<file path="src/rtl/coso_pkg.sv">
// Shared types and constants for the COSO TRNG calibration controller.
// Holds the FSM state encoding and the window-compare helper.
package coso_pkg;

  localparam int CFG_W = 8;
  localparam int CNT_W = 8;
  localparam int LEN_W = 8;

  typedef enum logic [2:0] {
    S_IDLE,
    S_RECONF,
    S_SETTLE,
    S_MEASURE,
    S_EVAL,
    S_LOCKED,
    S_FAIL
  } state_t;

  function automatic logic in_win(
    input logic [CNT_W-1:0] v,
    input logic [CNT_W-1:0] lo,
    input logic [CNT_W-1:0] hi
  );
    return (v >= lo) && (v <= hi);
  endfunction

endpackage

</file>
<file path="src/rtl/coso_sample_acc.sv">
// Strobe counter plus accumulator used for both settle and measure phases.
// o_done fires on the strobe that completes i_len samples.
module coso_sample_acc
  import coso_pkg::*;
#(
  parameter int LOG2_AVG = 3
) (
  input  logic             i_clk,
  input  logic             i_rst_n,
  input  logic             i_clr,
  input  logic             i_inc,
  input  logic [LEN_W-1:0] i_len,
  input  logic [CNT_W-1:0] i_sample,
  output logic             o_done,
  output logic [CNT_W-1:0] o_mean
);

  localparam int ACC_W = CNT_W + LOG2_AVG;

  logic [LEN_W-1:0] r_cnt;
  logic [ACC_W-1:0] r_acc;

  always_ff @(posedge i_clk or negedge i_rst_n) begin
    if (!i_rst_n) begin
      r_cnt <= '0;
      r_acc <= '0;
    end else if (i_clr) begin
      r_cnt <= '0;
      r_acc <= '0;
    end else if (i_inc) begin
      r_cnt <= r_cnt + LEN_W'(1);
      r_acc <= r_acc + ACC_W'(i_sample);
    end
  end

  assign o_done = i_inc && (r_cnt == i_len - LEN_W'(1));
  assign o_mean = CNT_W'(r_acc >> LOG2_AVG);

endmodule

</file>
<file path="src/rtl/coso_calib_ctrl.sv">
// COSO TRNG calibration controller: sweeps CFG_B until the averaged
// beat count lands in [CMIN,CMAX], then gates random bits through.
module coso_calib_ctrl
  import coso_pkg::*;
#(
  parameter int N_SETTLE   = 4,
  parameter int LOG2_AVG   = 3,
  parameter int OFF_CYC    = 2,
  parameter int MISS_LIMIT = 4
) (
  input  logic             CLK,
  input  logic             RST_X,
  input  logic             EN,
  input  logic [CFG_W-1:0] BASE_A,
  input  logic [CNT_W-1:0] CMIN,
  input  logic [CNT_W-1:0] CMAX,
  input  logic [CNT_W-1:0] CNT_IN,
  input  logic             CNT_EN,
  output logic [CFG_W-1:0] CFG_A,
  output logic [CFG_W-1:0] CFG_B,
  output logic             RNG_EN,
  output logic             BUSY,
  output logic             LOCKED,
  output logic             FAIL,
  output logic             RND_BIT,
  output logic             RND_EN
);

  localparam int OFF_W  = $clog2(OFF_CYC + 1);
  localparam int MISS_W = $clog2(MISS_LIMIT + 1);

  state_t r_state;
  state_t w_nxt;

  logic [CFG_W-1:0]  r_cfg_a;
  logic [CFG_W-1:0]  r_cfg_b;
  logic [OFF_W-1:0]  r_off;
  logic [MISS_W-1:0] r_miss;

  logic r_rng_en;
  logic r_busy;
  logic r_locked;
  logic r_fail;
  logic r_rnd_bit;
  logic r_rnd_en;

  logic w_rng_en;
  logic w_busy;
  logic w_locked;
  logic w_fail;

  logic             w_clr;
  logic             w_inc;
  logic             w_done;
  logic [LEN_W-1:0] w_len;
  logic [CNT_W-1:0] w_mean;
  logic             w_mean_ok;
  logic             w_cnt_ok;
  logic             w_miss_trip;

  // One accumulator serves settle (count only) and measure (count + sum).
  assign w_inc = CNT_EN &&
                 (r_state == S_SETTLE || r_state == S_MEASURE);
  assign w_clr = !(r_state == S_SETTLE || r_state == S_MEASURE) ||
                 (r_state == S_SETTLE && w_done);
  assign w_len = (r_state == S_SETTLE) ?
                 LEN_W'(N_SETTLE) : LEN_W'(1 << LOG2_AVG);

  coso_sample_acc #(
    .LOG2_AVG (LOG2_AVG)
  ) u_acc (
    .i_clk    (CLK),
    .i_rst_n  (RST_X),
    .i_clr    (w_clr),
    .i_inc    (w_inc),
    .i_len    (w_len),
    .i_sample (CNT_IN),
    .o_done   (w_done),
    .o_mean   (w_mean)
  );

  assign w_mean_ok   = in_win(w_mean, CMIN, CMAX);
  assign w_cnt_ok    = in_win(CNT_IN, CMIN, CMAX);
  assign w_miss_trip = (r_state == S_LOCKED) && CNT_EN &&
                       !w_cnt_ok &&
                       (r_miss == MISS_W'(MISS_LIMIT - 1));

  always_ff @(posedge CLK or negedge RST_X) begin
    if (!RST_X) r_state <= S_IDLE;
    else        r_state <= w_nxt;
  end

  always_comb begin
    w_nxt = r_state;
    if (!EN) begin
      w_nxt = S_IDLE;
    end else begin
      unique case (r_state)
        S_IDLE:
          w_nxt = (CMIN > CMAX) ? S_FAIL : S_RECONF;
        S_RECONF:
          if (r_off == OFF_W'(OFF_CYC - 1)) w_nxt = S_SETTLE;
        S_SETTLE:
          if (w_done) w_nxt = S_MEASURE;
        S_MEASURE:
          if (w_done) w_nxt = S_EVAL;
        S_EVAL:
          if (w_mean_ok)          w_nxt = S_LOCKED;
          else if (&r_cfg_b)      w_nxt = S_FAIL;
          else                    w_nxt = S_RECONF;
        S_LOCKED:
          if (w_miss_trip) w_nxt = S_RECONF;
        S_FAIL:
          w_nxt = S_FAIL;
        default:
          w_nxt = S_IDLE;
      endcase
    end
  end

  always_comb begin
    w_rng_en = 1'b0;
    w_busy   = 1'b0;
    w_locked = 1'b0;
    w_fail   = 1'b0;
    unique case (w_nxt)
      S_RECONF:  w_busy = 1'b1;
      S_SETTLE,
      S_MEASURE,
      S_EVAL: begin
        w_busy   = 1'b1;
        w_rng_en = 1'b1;
      end
      S_LOCKED: begin
        w_locked = 1'b1;
        w_rng_en = 1'b1;
      end
      S_FAIL:    w_fail = 1'b1;
      default:   ;
    endcase
  end

  always_ff @(posedge CLK or negedge RST_X) begin
    if (!RST_X) begin
      r_rng_en  <= 1'b0;
      r_busy    <= 1'b0;
      r_locked  <= 1'b0;
      r_fail    <= 1'b0;
      r_rnd_bit <= 1'b0;
      r_rnd_en  <= 1'b0;
    end else begin
      r_rng_en  <= w_rng_en;
      r_busy    <= w_busy;
      r_locked  <= w_locked;
      r_fail    <= w_fail;
      r_rnd_bit <= CNT_IN[0];
      r_rnd_en  <= CNT_EN && (r_state == S_LOCKED) &&
                   (w_nxt == S_LOCKED);
    end
  end

  always_ff @(posedge CLK or negedge RST_X) begin
    if (!RST_X) begin
      r_cfg_a <= '0;
      r_cfg_b <= '0;
    end else begin
      if (r_state == S_IDLE && w_nxt == S_RECONF) begin
        r_cfg_a <= BASE_A;
        r_cfg_b <= '0;
      end
      if (r_state == S_EVAL && w_nxt == S_RECONF)
        r_cfg_b <= r_cfg_b + CFG_W'(1);
      if (r_state == S_LOCKED && w_nxt == S_RECONF)
        r_cfg_b <= '0;
    end
  end

  always_ff @(posedge CLK or negedge RST_X) begin
    if (!RST_X) begin
      r_off  <= '0;
      r_miss <= '0;
    end else begin
      if (r_state == S_RECONF && w_nxt == S_RECONF)
        r_off <= r_off + OFF_W'(1);
      else
        r_off <= '0;
      if (r_state != S_LOCKED || w_nxt != S_LOCKED)
        r_miss <= '0;
      else if (CNT_EN)
        r_miss <= w_cnt_ok ? '0 : r_miss + MISS_W'(1);
    end
  end

  assign CFG_A   = r_cfg_a;
  assign CFG_B   = r_cfg_b;
  assign RNG_EN  = r_rng_en;
  assign BUSY    = r_busy;
  assign LOCKED  = r_locked;
  assign FAIL    = r_fail;
  assign RND_BIT = r_rnd_bit;
  assign RND_EN  = r_rnd_en;

endmodule

</file>
<file path="config.mk">
export PLATFORM = ihp-sg13g2
export DESIGN_NAME = coso_calib_ctrl
export DESIGN_NICKNAME = d
export VERILOG_FILES = /design/src/rtl/coso_pkg.sv /design/src/rtl/coso_sample_acc.sv /design/src/rtl/coso_calib_ctrl.sv
export SDC_FILE = /design/constraint.sdc
export NUM_CORES = 1
export LEC_CHECK = 0
export BUFFER_PORTS_ARGS = -buffer_cell sg13g2_buf_2
export CORE_MARGIN = 35
export CORE_UTILIZATION = 40
export DETAILED_ROUTE_END_ITERATION = 6
export GPL_ROUTABILITY_DRIVEN = 0
export PLACE_DENSITY_LB_ADDON = 0.15
export SYNTH_ARGS = -nofsm -noshare
export SYNTH_HDL_FRONTEND = slang
export SYNTH_SLANG_ARGS = --single-unit
</file>
<file path="constraint.sdc">
create_clock -name CLK -period 1.9 [get_ports CLK]
set_input_delay 0 -clock CLK [delete_from_list [all_inputs] [get_ports CLK]]
set_output_delay 0 -clock CLK [all_outputs]
set_load 0.05 [all_outputs]
</file>
==> results of run 1 <==
## what timing repair did
action / CTS / global route
hold buffers: 11 / 0
endpoints found under the setup margin: 0 / 3
endpoints found under the hold margin: 14 / 0
resized for setup: 0 / 1
## cell families after synthesis
kind of cell,count (synthesis),share of synthesized area (%)
buf+inv,72,10.4
mux,14,3.64
flops,49,34.4
compound gates,89,13.6
simple gates,215,28.4
xor+xnor,46,9.57
## stage by stage
stage	instances	utilization, %	power, uW	area (um2)	worst slack (ns)
6_report	558	44.3	3110	7510	0.173
5_1_grt	558	44.3	3280	7510	0.00502
4_1_cts	558	44.2	3130	7510	0.125
3_5_place_dp	531	42.2	2700	7160	0.139
3_3_place_gp	531	42.2	2690	7160	0.175
2_1_floorplan	485	-	2470	6970	0.324
## cells in the final DEF (no fill, tap or decap), types with 8 or more instances in the layout
| cell type | instances |
|---|---|
| a22oi_1 | 10 |
| buf_4 | 9 |
| mux2_1 | 14 |
| nor3_1 | 18 |
| o21ai_1 | 33 |
| and3_1 | 9 |
| dfrbpq_1 | 49 |
| inv_1 | 37 |
| nand2_1 | 39 |
| nor2_1 | 45 |
| buf_2 | 59 |
| nand3_1 | 17 |
| a21o_1 | 13 |
| nor2b_1 | 18 |
| nand2b_1 | 24 |
| buf_1 | 28 |
| xor2_1 | 22 |
| xnor2_1 | 24 |
| a21oi_1 | 19 |
| nand4_1 | 8 |
| a221oi_1 | 13 |
| dlygate4sd3_1 | 11 |
## cells in the mapped netlist
cell,instances
a22oi_1,10
buf_2,13
buf_4,8
nand2b_1,24
a21oi_2,1
and2_1,7
a21o_1,13
buf_16,2
and3_1,9
mux2_1,14
xnor2_1,24
a21oi_1,19
xor2_1,22
inv_1,30
nand2_1,39
nor4_1,6
nand4_1,8
and4_1,7
nor3_2,1
buf_8,6
nor2_1,45
buf_1,12
o21ai_1,33
nor4_2,3
nor3_1,18
and3_2,1
or3_1,2
or2_1,3
nor2b_1,18
nand3_1,17
dfrbpq_1,49
a221oi_1,13
inv_2,1
nand3b_1,5
or4_1,2
## layout make-up
| type | instances | area, um2 | area share, % |
|---|---|---|---|
| Multi-Input combinational cell | 364 | 3850 | 51.3 |
| Clock buffer | 9 | 131 | 1.74 |
| Sequential cell | 49 | 2400 | 32.0 |
| Inverter | 31 | 171 | 2.27 |
| Clock inverter | 7 | 38.1 | 0.507 |
| Timing Repair Buffer | 98 | 918 | 12.2 |
## registers in the layout, indices dropped and copies added (netlist names), 2 cells and up
signal	flops
u_acc.r_acc	11
CFG_A	8
CFG_B	8
u_acc.r_cnt	8
r_miss	3
r_state	3
r_off	2
## worst max-delay path, cell delays in order (launching register included)
cell	delay, ns
dfrbpq_1	0.24
xor2_1	0.13
nor4_2	0.21
nor2b_1	0.14
nand3_1	0.08
and3_2	0.12
a221oi_1	0.15
buf_2	0.15
buf_1	0.16
and4_1	0.18
a21o_1	0.07
## routing by layer
layer / global-route usage [%] / up-vias / routed length, um
Metal3: 8.10 / 39 / 6990
Metal4: 0 / 0 / 180
Metal1: - / 1824 / -
Metal2: 11.4 / 1583 / 7650
Metal5: 0 / - / 0
## power breakdown
part           switching, uW  total [uW]  internal [uW]
Combinational            638        1000            365
Clock                    232         419            186
Sequential              76.0        1690           1610
## worst max-delay path by stage
stage,startpoint,endpoint,slack (ns),cells past startpoint
6_report,u_acc.r_acc[8],CFG_B[1],0.17,10
5_1_grt,u_acc.r_acc[8],CFG_B[7],0.005,10
4_1_cts,u_acc.r_acc[8],CFG_B[3],0.12,10
3_5_place_dp,u_acc.r_acc[8],CFG_B[3],0.14,10
3_3_place_gp,u_acc.r_acc[8],CFG_B[3],0.17,10
2_1_floorplan,u_acc.r_acc[8],CFG_B[0],0.32,10
==> impl_metrics.env, run 1 <==
export IMPL_cap_violations=0
export IMPL_area_growth_pct=7.65
export IMPL_syn_avg_cell_area_um2=14.4
export IMPL_min_from="CNT_EN"
export IMPL_grt_max_degree=9
export IMPL_finish_net_count=589
export IMPL_ys_warn_count=1
export IMPL_drcViolationCount=0
export IMPL_fin_crit_sh_pct=90.9
export IMPL_mappedNetlistArea_mm2=0.00697
export IMPL_grt_usage_pct=4.79
export IMPL_antenna_found_initial=0
export IMPL_post_cts_setup_buffers=0
export IMPL_synth_top_area_share_pct=34.4
export IMPL_total_leakage_power_uw=0.616
export IMPL_synthTopCellsByArea="dfrbpq_1 34%, xnor2_1 5.0%, nor2_1 4.7%, xor2_1 4.6%, o21ai_1 4.3%"
export IMPL_period_needed_ns=1.73
export IMPL_yosys_register_bits=49
export IMPL_core_area_mm2=0.0170
export IMPL_status="completed"
export IMPL_tightest_slew_ns=0.321
export IMPL_fmax_ghz=0.579
export IMPL_grt_pass1_vias=3505
export IMPL_clock_path_buffers=2
export IMPL_worstPathArrival_ns=1.84
export IMPL_drv_fanout=0
export IMPL_ant_nets=0
export IMPL_synth_top_area_cell="dfrbpq_1"
export IMPL_drt_iter0_markers=168
export IMPL_postRouteWirelength_um=14800
export IMPL_r2r_end="CFG_B[1]"
export IMPL_dp_hpwl_um=12000
export IMPL_cts_tree="built"
export IMPL_placementRows=34
export IMPL_cts_buffers_inserted=9
export IMPL_cts_clk_slew_worst_paths_ns=0.05
export IMPL_hold_viol_final=0
export IMPL_antenna_cells=0
export IMPL_io_buffers=57
export IMPL_fp_dieW_um=202
export IMPL_critPathMaxFanout=7
export IMPL_rr_startpoint="u_acc.r_acc[8]"
export IMPL_htreeDepth=3
export IMPL_r2r_cells=10
export IMPL_relSlewSlack_pct=87.2
export IMPL_fillers=1082
export IMPL_seq_area_frac_synth_pct=34.4
export IMPL_setup_viol=0
export IMPL_ff2ff_setup_slack_ns=0.17
export IMPL_via_per_inst=6.18
export IMPL_grt_overflow=0
export IMPL_die_height_um=202
export IMPL_fin_tns_setup_ns=0
export IMPL_fin_hold_ws_ns=0.0692
export IMPL_power_density_mw_per_mm2=414
export IMPL_ir_drop_uv=4990
export IMPL_drive_above_1_share_pct=13.4
export IMPL_cts_sinks=49
export IMPL_grt_pass1_wl_um=23100
export IMPL_hold_path_class="input port to flip-flop"
export IMPL_vias=3446
export IMPL_crit_required_ns=2.01
export IMPL_avgRoutedWirePerCell_um=26.6
export IMPL_start_kind="flip-flop"
export IMPL_ios=58
export IMPL_syn_nets=521
export IMPL_insertion_delay_ns=0.23
export IMPL_die_area_mm2=0.0408
export IMPL_crit_path_end_kind="flip-flop"
export IMPL_drt_first_pass_iters=4
export IMPL_finalMaxSlewViolations=0
export IMPL_path_class="flip-flop to flip-flop"
export IMPL_holdPathStages=3
export IMPL_skew_ns=0.00861
export IMPL_synth_cells=485
export IMPL_root_buffer="buf_4"
export IMPL_start_util_pct=41.1
export IMPL_holdPathEnd="r_miss[1]"
export IMPL_ys_types=35
export IMPL_rsz0062_at_grt="no"
export IMPL_tap_cells=0
Note: power is estimated with default switching activity, not from simulation.
==> run 2: changes to the inputs <==
--- a/config.mk
+++ b/config.mk
@@ -11,6 +11,7 @@
 export DETAILED_ROUTE_END_ITERATION = 6
 export GPL_ROUTABILITY_DRIVEN = 0
 export PLACE_DENSITY_LB_ADDON = 0.15
+export SETUP_SLACK_MARGIN = 0.3
 export SYNTH_ARGS = -nofsm -noshare
 export SYNTH_HDL_FRONTEND = slang
 export SYNTH_SLANG_ARGS = --single-unit
==> impl_metrics.env, run 2 (same netlist as run 1, synthesis figures left out) <==
export IMPL_worstPathArrival_ns=1.71
export IMPL_power_net_switching_uw=973
export IMPL_cap_violations=0
export IMPL_largest_register="u_acc.r_acc"
export IMPL_finish_net_count=618
export IMPL_grt_overflow=0
export IMPL_holdPathStages=3
export IMPL_cts_clk_slew_worst_paths_ns=0.05
export IMPL_finalMaxSlewViolations=0
export IMPL_placementRows=34
export IMPL_ios=58
export IMPL_layout_commonest_cell="buf_2"
export IMPL_drcViolationCount=0
export IMPL_grt_usage_pct=4.88
export IMPL_root_buffer="buf_4"
export IMPL_dp_hpwl_um=12000
export IMPL_cts_sinks=49
export IMPL_relSlewSlack_pct=86.2
export IMPL_status="completed"
export IMPL_drv_fanout=0
export IMPL_fmax_ghz=0.624
export IMPL_tightest_slew_ns=0.345
export IMPL_insertion_delay_ns=0.23
export IMPL_via_per_inst=6.03
export IMPL_cts_buffers_inserted=9
export IMPL_start_kind="flip-flop"
export IMPL_tap_cells=0
export IMPL_io_buffers=57
export IMPL_grt_max_degree=9
export IMPL_fin_tns_setup_ns=0
export IMPL_crit_path_end_kind="flip-flop"
export IMPL_hold_viol_final=0
export IMPL_final_cell_mix="61 x buf_2, 51 x buf_1, 43 x nor2_1"
export IMPL_power_density_mw_per_mm2=409
export IMPL_area_growth_pct=12.5
export IMPL_worst_slack_ns=0.298
export IMPL_setup_viol=0
export IMPL_drt_iter0_markers=160
export IMPL_skew_ns=0.00702
export IMPL_fin_crit_sh_pct=84.3
export IMPL_combPwrFrac_pct=34.3
export IMPL_ant_nets=0
export IMPL_fin_hold_ws_ns=0.0690
export IMPL_htreeDepth=3
export IMPL_start_util_pct=41.1
export IMPL_rsz0062_at_grt="yes"
export IMPL_grt_pass1_wl_um=23500
export IMPL_die_area_mm2=0.0408
export IMPL_period_needed_ns=1.60
export IMPL_hold_path_class="input port to flip-flop"
export IMPL_switching_share_pct=30.3
export IMPL_clkPwrFrac_pct=13.0
export IMPL_drive_above_1_share_pct=17.4
export IMPL_largest_reg_flops=11
export IMPL_r2r_cells=9
export IMPL_antenna_found_initial=0
export IMPL_ir_drop_uv=6320
export IMPL_critPathMaxFanout=7
export IMPL_clock_path_buffers=2
export IMPL_power_total_uw=3210
export IMPL_avgRoutedWirePerCell_um=26.1
export IMPL_grt_pass1_vias=3589
export IMPL_postRouteWirelength_um=15300
export IMPL_vias=3540
export IMPL_core_area_mm2=0.0170
export IMPL_die_height_um=202
export IMPL_fp_dieW_um=202
export IMPL_p_seq_share_pct=52.7
export IMPL_path_class="flip-flop to flip-flop"
export IMPL_total_leakage_power_uw=0.598
export IMPL_crit_required_ns=2.01
export IMPL_place_ws_ns=0.139
export IMPL_p_int_uw=2240
export IMPL_drt_first_pass_iters=4
export IMPL_antenna_cells=0
export IMPL_cts_tree="built"
## run 2: cell types whose count changed in the layout (fill, tap and decap cells not counted), sizes merged
cell	before	now
buf	96	125
## run 2: per-stage QoR
stage,std cells,cell area [um2],util (%)
after floorplan,485,6970,-
after CTS,571,7660,45.2
final,587,7850,46.3
after global placement,531,7160,42.2
after detailed placement,531,7160,42.2
after global routing,587,7850,46.3
## run 2: metal layers
layer,wire length (um),track usage (%)
Metal2,8130,11.6
Metal3,7070,8.23
Metal4,119,0
Metal5,0,0
## run 2: timing repair
action	CTS	global route
setup endpoints to repair	14	29
pin swaps	9	17
hold endpoints to repair	13	0
setup buffers	13	16
hold buffers	11	0
resized for setup	14	18
## run 2: layout make-up
class	count	area [um2]
clock inverter	7	38.1
sequential	49	2420
inverter	31	172
timing repair buffer	127	1190
multi-input combinational	364	3900
fill	1077	9120
clock buffer	9	131
## run 2: critical path, stage by stage (launching register included)
cell and delay [ns]:
dfrbpq_2 0.19, xor2_1 0.11, nor4_2 0.21, nor2b_1 0.14, nand3_1 0.08, and3_2 0.11
a221oi_1 0.16, buf_4 0.16, and3_1 0.15, mux2_1 0.17
## run 2: path summary, 6_finish.rpt
| kind | startpoint | to | slack, ns |
|---|---|---|---|
| max in group asynchronous | RST_X | r_off[1] | 1.04 |
| min in group asynchronous | RST_X | CFG_B[3] | 0.34 |
| worst max register to register | u_acc.r_acc[9] | CFG_B[0] | 0.30 |
| worst min-delay path | CNT_EN | r_miss[1] | 0.07 |
| worst max-delay path | u_acc.r_acc[9] | CFG_B[0] | 0.30 |
| worst min register to register | r_off[0] | r_off[0] | 0.30 |
## run 2: power by group through the flow
stage	combinational (uW)	clock (uW)	sequential [uW]
after CTS	1060	439	1690
final	1100	418	1690
after detailed placement	987	0	1710
after global placement	987	0	1700
after global routing	1190	486	1710
after floorplan	593	0	1880
==> run 3: changes to the inputs <==
==> constraint.sdc (replaced) <==
create_clock -name CLK -period 1.3 [get_ports CLK]
set_input_delay 0 -clock CLK [delete_from_list [all_inputs] [get_ports CLK]]
set_output_delay 0 -clock CLK [all_outputs]
set_load 0.05 [all_outputs]
==> impl_metrics.env, run 3 (same netlist as run 1, synthesis figures left out) <==
export IMPL_ant_nets=0
export IMPL_dp_hpwl_um=13500
export IMPL_fmax_ghz=0.614
export IMPL_switching_share_pct=30.4
export IMPL_fin_tns_setup_ns=-5.64
export IMPL_layout_commonest_cell="buf_1"
export IMPL_ff2ff_setup_slack_ns=-0.33
export IMPL_cts_tree="built"
export IMPL_final_cell_mix="163 x buf_1, 79 x buf_2, 39 x nand2_1"
export IMPL_design_area_mm2=0.00914
export IMPL_hold_viol_final=0
export IMPL_fillers=1040
export IMPL_clkPwrFrac_pct=12.4
export IMPL_rr_startpoint="u_acc.r_acc[10]"
export IMPL_fin_crit_sh_pct=125
export IMPL_crit_path_end_kind="flip-flop"
export IMPL_drive_above_1_share_pct=21.2
export IMPL_finalMaxSlewViolations=0
export IMPL_io_buffers=57
export IMPL_power_net_switching_uw=1530
export IMPL_die_height_um=202
export IMPL_postRouteWirelength_um=16500
export IMPL_grt_usage_pct=5.34
export IMPL_finish_net_count=757
export IMPL_crit_start="u_acc.r_acc[10]"
export IMPL_clock_path_buffers=2
export IMPL_antenna_cells=0
export IMPL_placementRows=34
export IMPL_largest_reg_flops=11
export IMPL_skew_ns=0.0106
export IMPL_via_per_inst=5.52
export IMPL_tightest_slew_ns=0.325
export IMPL_dpl_cell_area_mm2=0.00844
export IMPL_vias=4010
export IMPL_drv_fanout=0
export IMPL_p_seq_share_pct=48.6
export IMPL_grt_pass1_wl_um=26100
export IMPL_ir_drop_uv=6200
export IMPL_worst_slack_ns=-0.329
export IMPL_period_needed_ns=1.63
export IMPL_fp_dieW_um=202
export IMPL_drt_iter0_markers=218
export IMPL_stdcell_count=726
export IMPL_grt_max_degree=9
export IMPL_critPathMaxFanout=6
export IMPL_r2r_cells=10
export IMPL_largest_register="u_acc.r_acc"
export IMPL_avgRoutedWirePerCell_um=22.7
export IMPL_cts_clk_slew_worst_paths_ns=0.06
export IMPL_p_int_uw=3500
export IMPL_start_kind="flip-flop"
export IMPL_path_class="flip-flop to flip-flop"
export IMPL_start_util_pct=41.1
export IMPL_tap_cells=0
export IMPL_drt_first_pass_iters=6
export IMPL_relSlewSlack_pct=87.1
export IMPL_cap_violations=0
export IMPL_grt_pass1_vias=4109
export IMPL_htreeDepth=3
export IMPL_power_density_mw_per_mm2=551
export IMPL_root_buffer="buf_4"
export IMPL_setup_viol=26
export IMPL_area_growth_pct=31.0
export IMPL_die_area_mm2=0.0408
export IMPL_antenna_found_initial=0
export IMPL_hold_path_class="input port to asynchronous set/reset pin"
export IMPL_place_inst=681
export IMPL_violations="negative setup slack"
export IMPL_cts_sinks=49
export IMPL_drcViolationCount=0
export IMPL_grt_overflow=0
export IMPL_cts_buffers_inserted=9
export IMPL_core_area_mm2=0.0170
export IMPL_ios=58
export IMPL_worstPathArrival_ns=1.73
export IMPL_status="complete, but fails checks"
export IMPL_combPwrFrac_pct=39.0
export IMPL_insertion_delay_ns=0.24
export IMPL_crit_required_ns=1.40
export IMPL_total_leakage_power_uw=0.526
export IMPL_r2r_end="BUSY"
export IMPL_rsz0062_at_grt="yes"
run 3: cell count changes in the layout (fill, tap and decap cells not counted), sizes merged:
cell	delta
buf	+139
run 3: per-stage QoR:
step	hold WS, ns	setup slack, ns	utilization, %	total power, uW
2_1_floorplan	0.0322	-0.188	-	3690
4_1_cts	0.0144	-0.286	53.0	5000
6_report	0.0163	-0.329	53.9	5040
3_5_place_dp	0.197	-0.294	49.7	4220
3_3_place_gp	0.196	-0.241	49.7	4210
5_1_grt	0.0106	-0.432	53.9	5320
run 3: power by group through the flow:
stage / Combinational [uW] / Sequential [uW] / Clock [uW]
floorplan: 937 / 2750 / 0
global placement: 1740 / 2470 / 0
detailed placement: 1750 / 2470 / 0
CTS: 1900 / 2450 / 649
global route: 2140 / 2460 / 712
finish: 1960 / 2450 / 625
run 3: repair_timing:
item,in CTS,in global routing
setup buffers,13,5
pin swaps,21,19
endpoints found under the hold margin,12,2
hold buffers,10,1
setup endpoints to repair,47,47
gates resized for setup,29,15
run 3: how the worst max path moves through the flow:
stage | slack, ns | depth (start not counted) | to
3_3_place_gp | -0.24 | 10 | CFG_B[3]
4_1_cts | -0.29 | 10 | CFG_B[1]
2_1_floorplan | -0.19 | 10 | CFG_B[0]
6_report | -0.33 | 10 | BUSY
5_1_grt | -0.43 | 12 | CFG_B[1]
3_5_place_dp | -0.29 | 11 | LOCKED
run 3: layer usage:
metal   GRT usage (%)  wire [um]  vias to the layer above
Metal1              -          -                     2176
Metal3           8.72       7450                       49
Metal2           13.1       8790                     1785
Metal5              0          0                        -
Metal4              0        242                        0
run 3: final cells by class:
type / instances / area [um2] / area share, %
multi-input cells: 364 / 4010 / 43.9
flip-flops and latches: 49 / 2430 / 26.6
repair buffers: 266 / 2360 / 25.8
inverters: 31 / 172 / 1.89
clock buffers: 9 / 131 / 1.43
clock inverters: 7 / 38.1 / 0.417
run 3: critical path, cell delays in order (launching register included):
cell and delay, ns:
dfrbpq_2 0.20, xor2_1 0.12, nor4_2 0.21, nor2b_1 0.15, nand3_1 0.08, and3_2 0.11, a221oi_1 0.15, buf_4 0.17
buf_2 0.09, mux2_1 0.16, a21oi_2 0.07
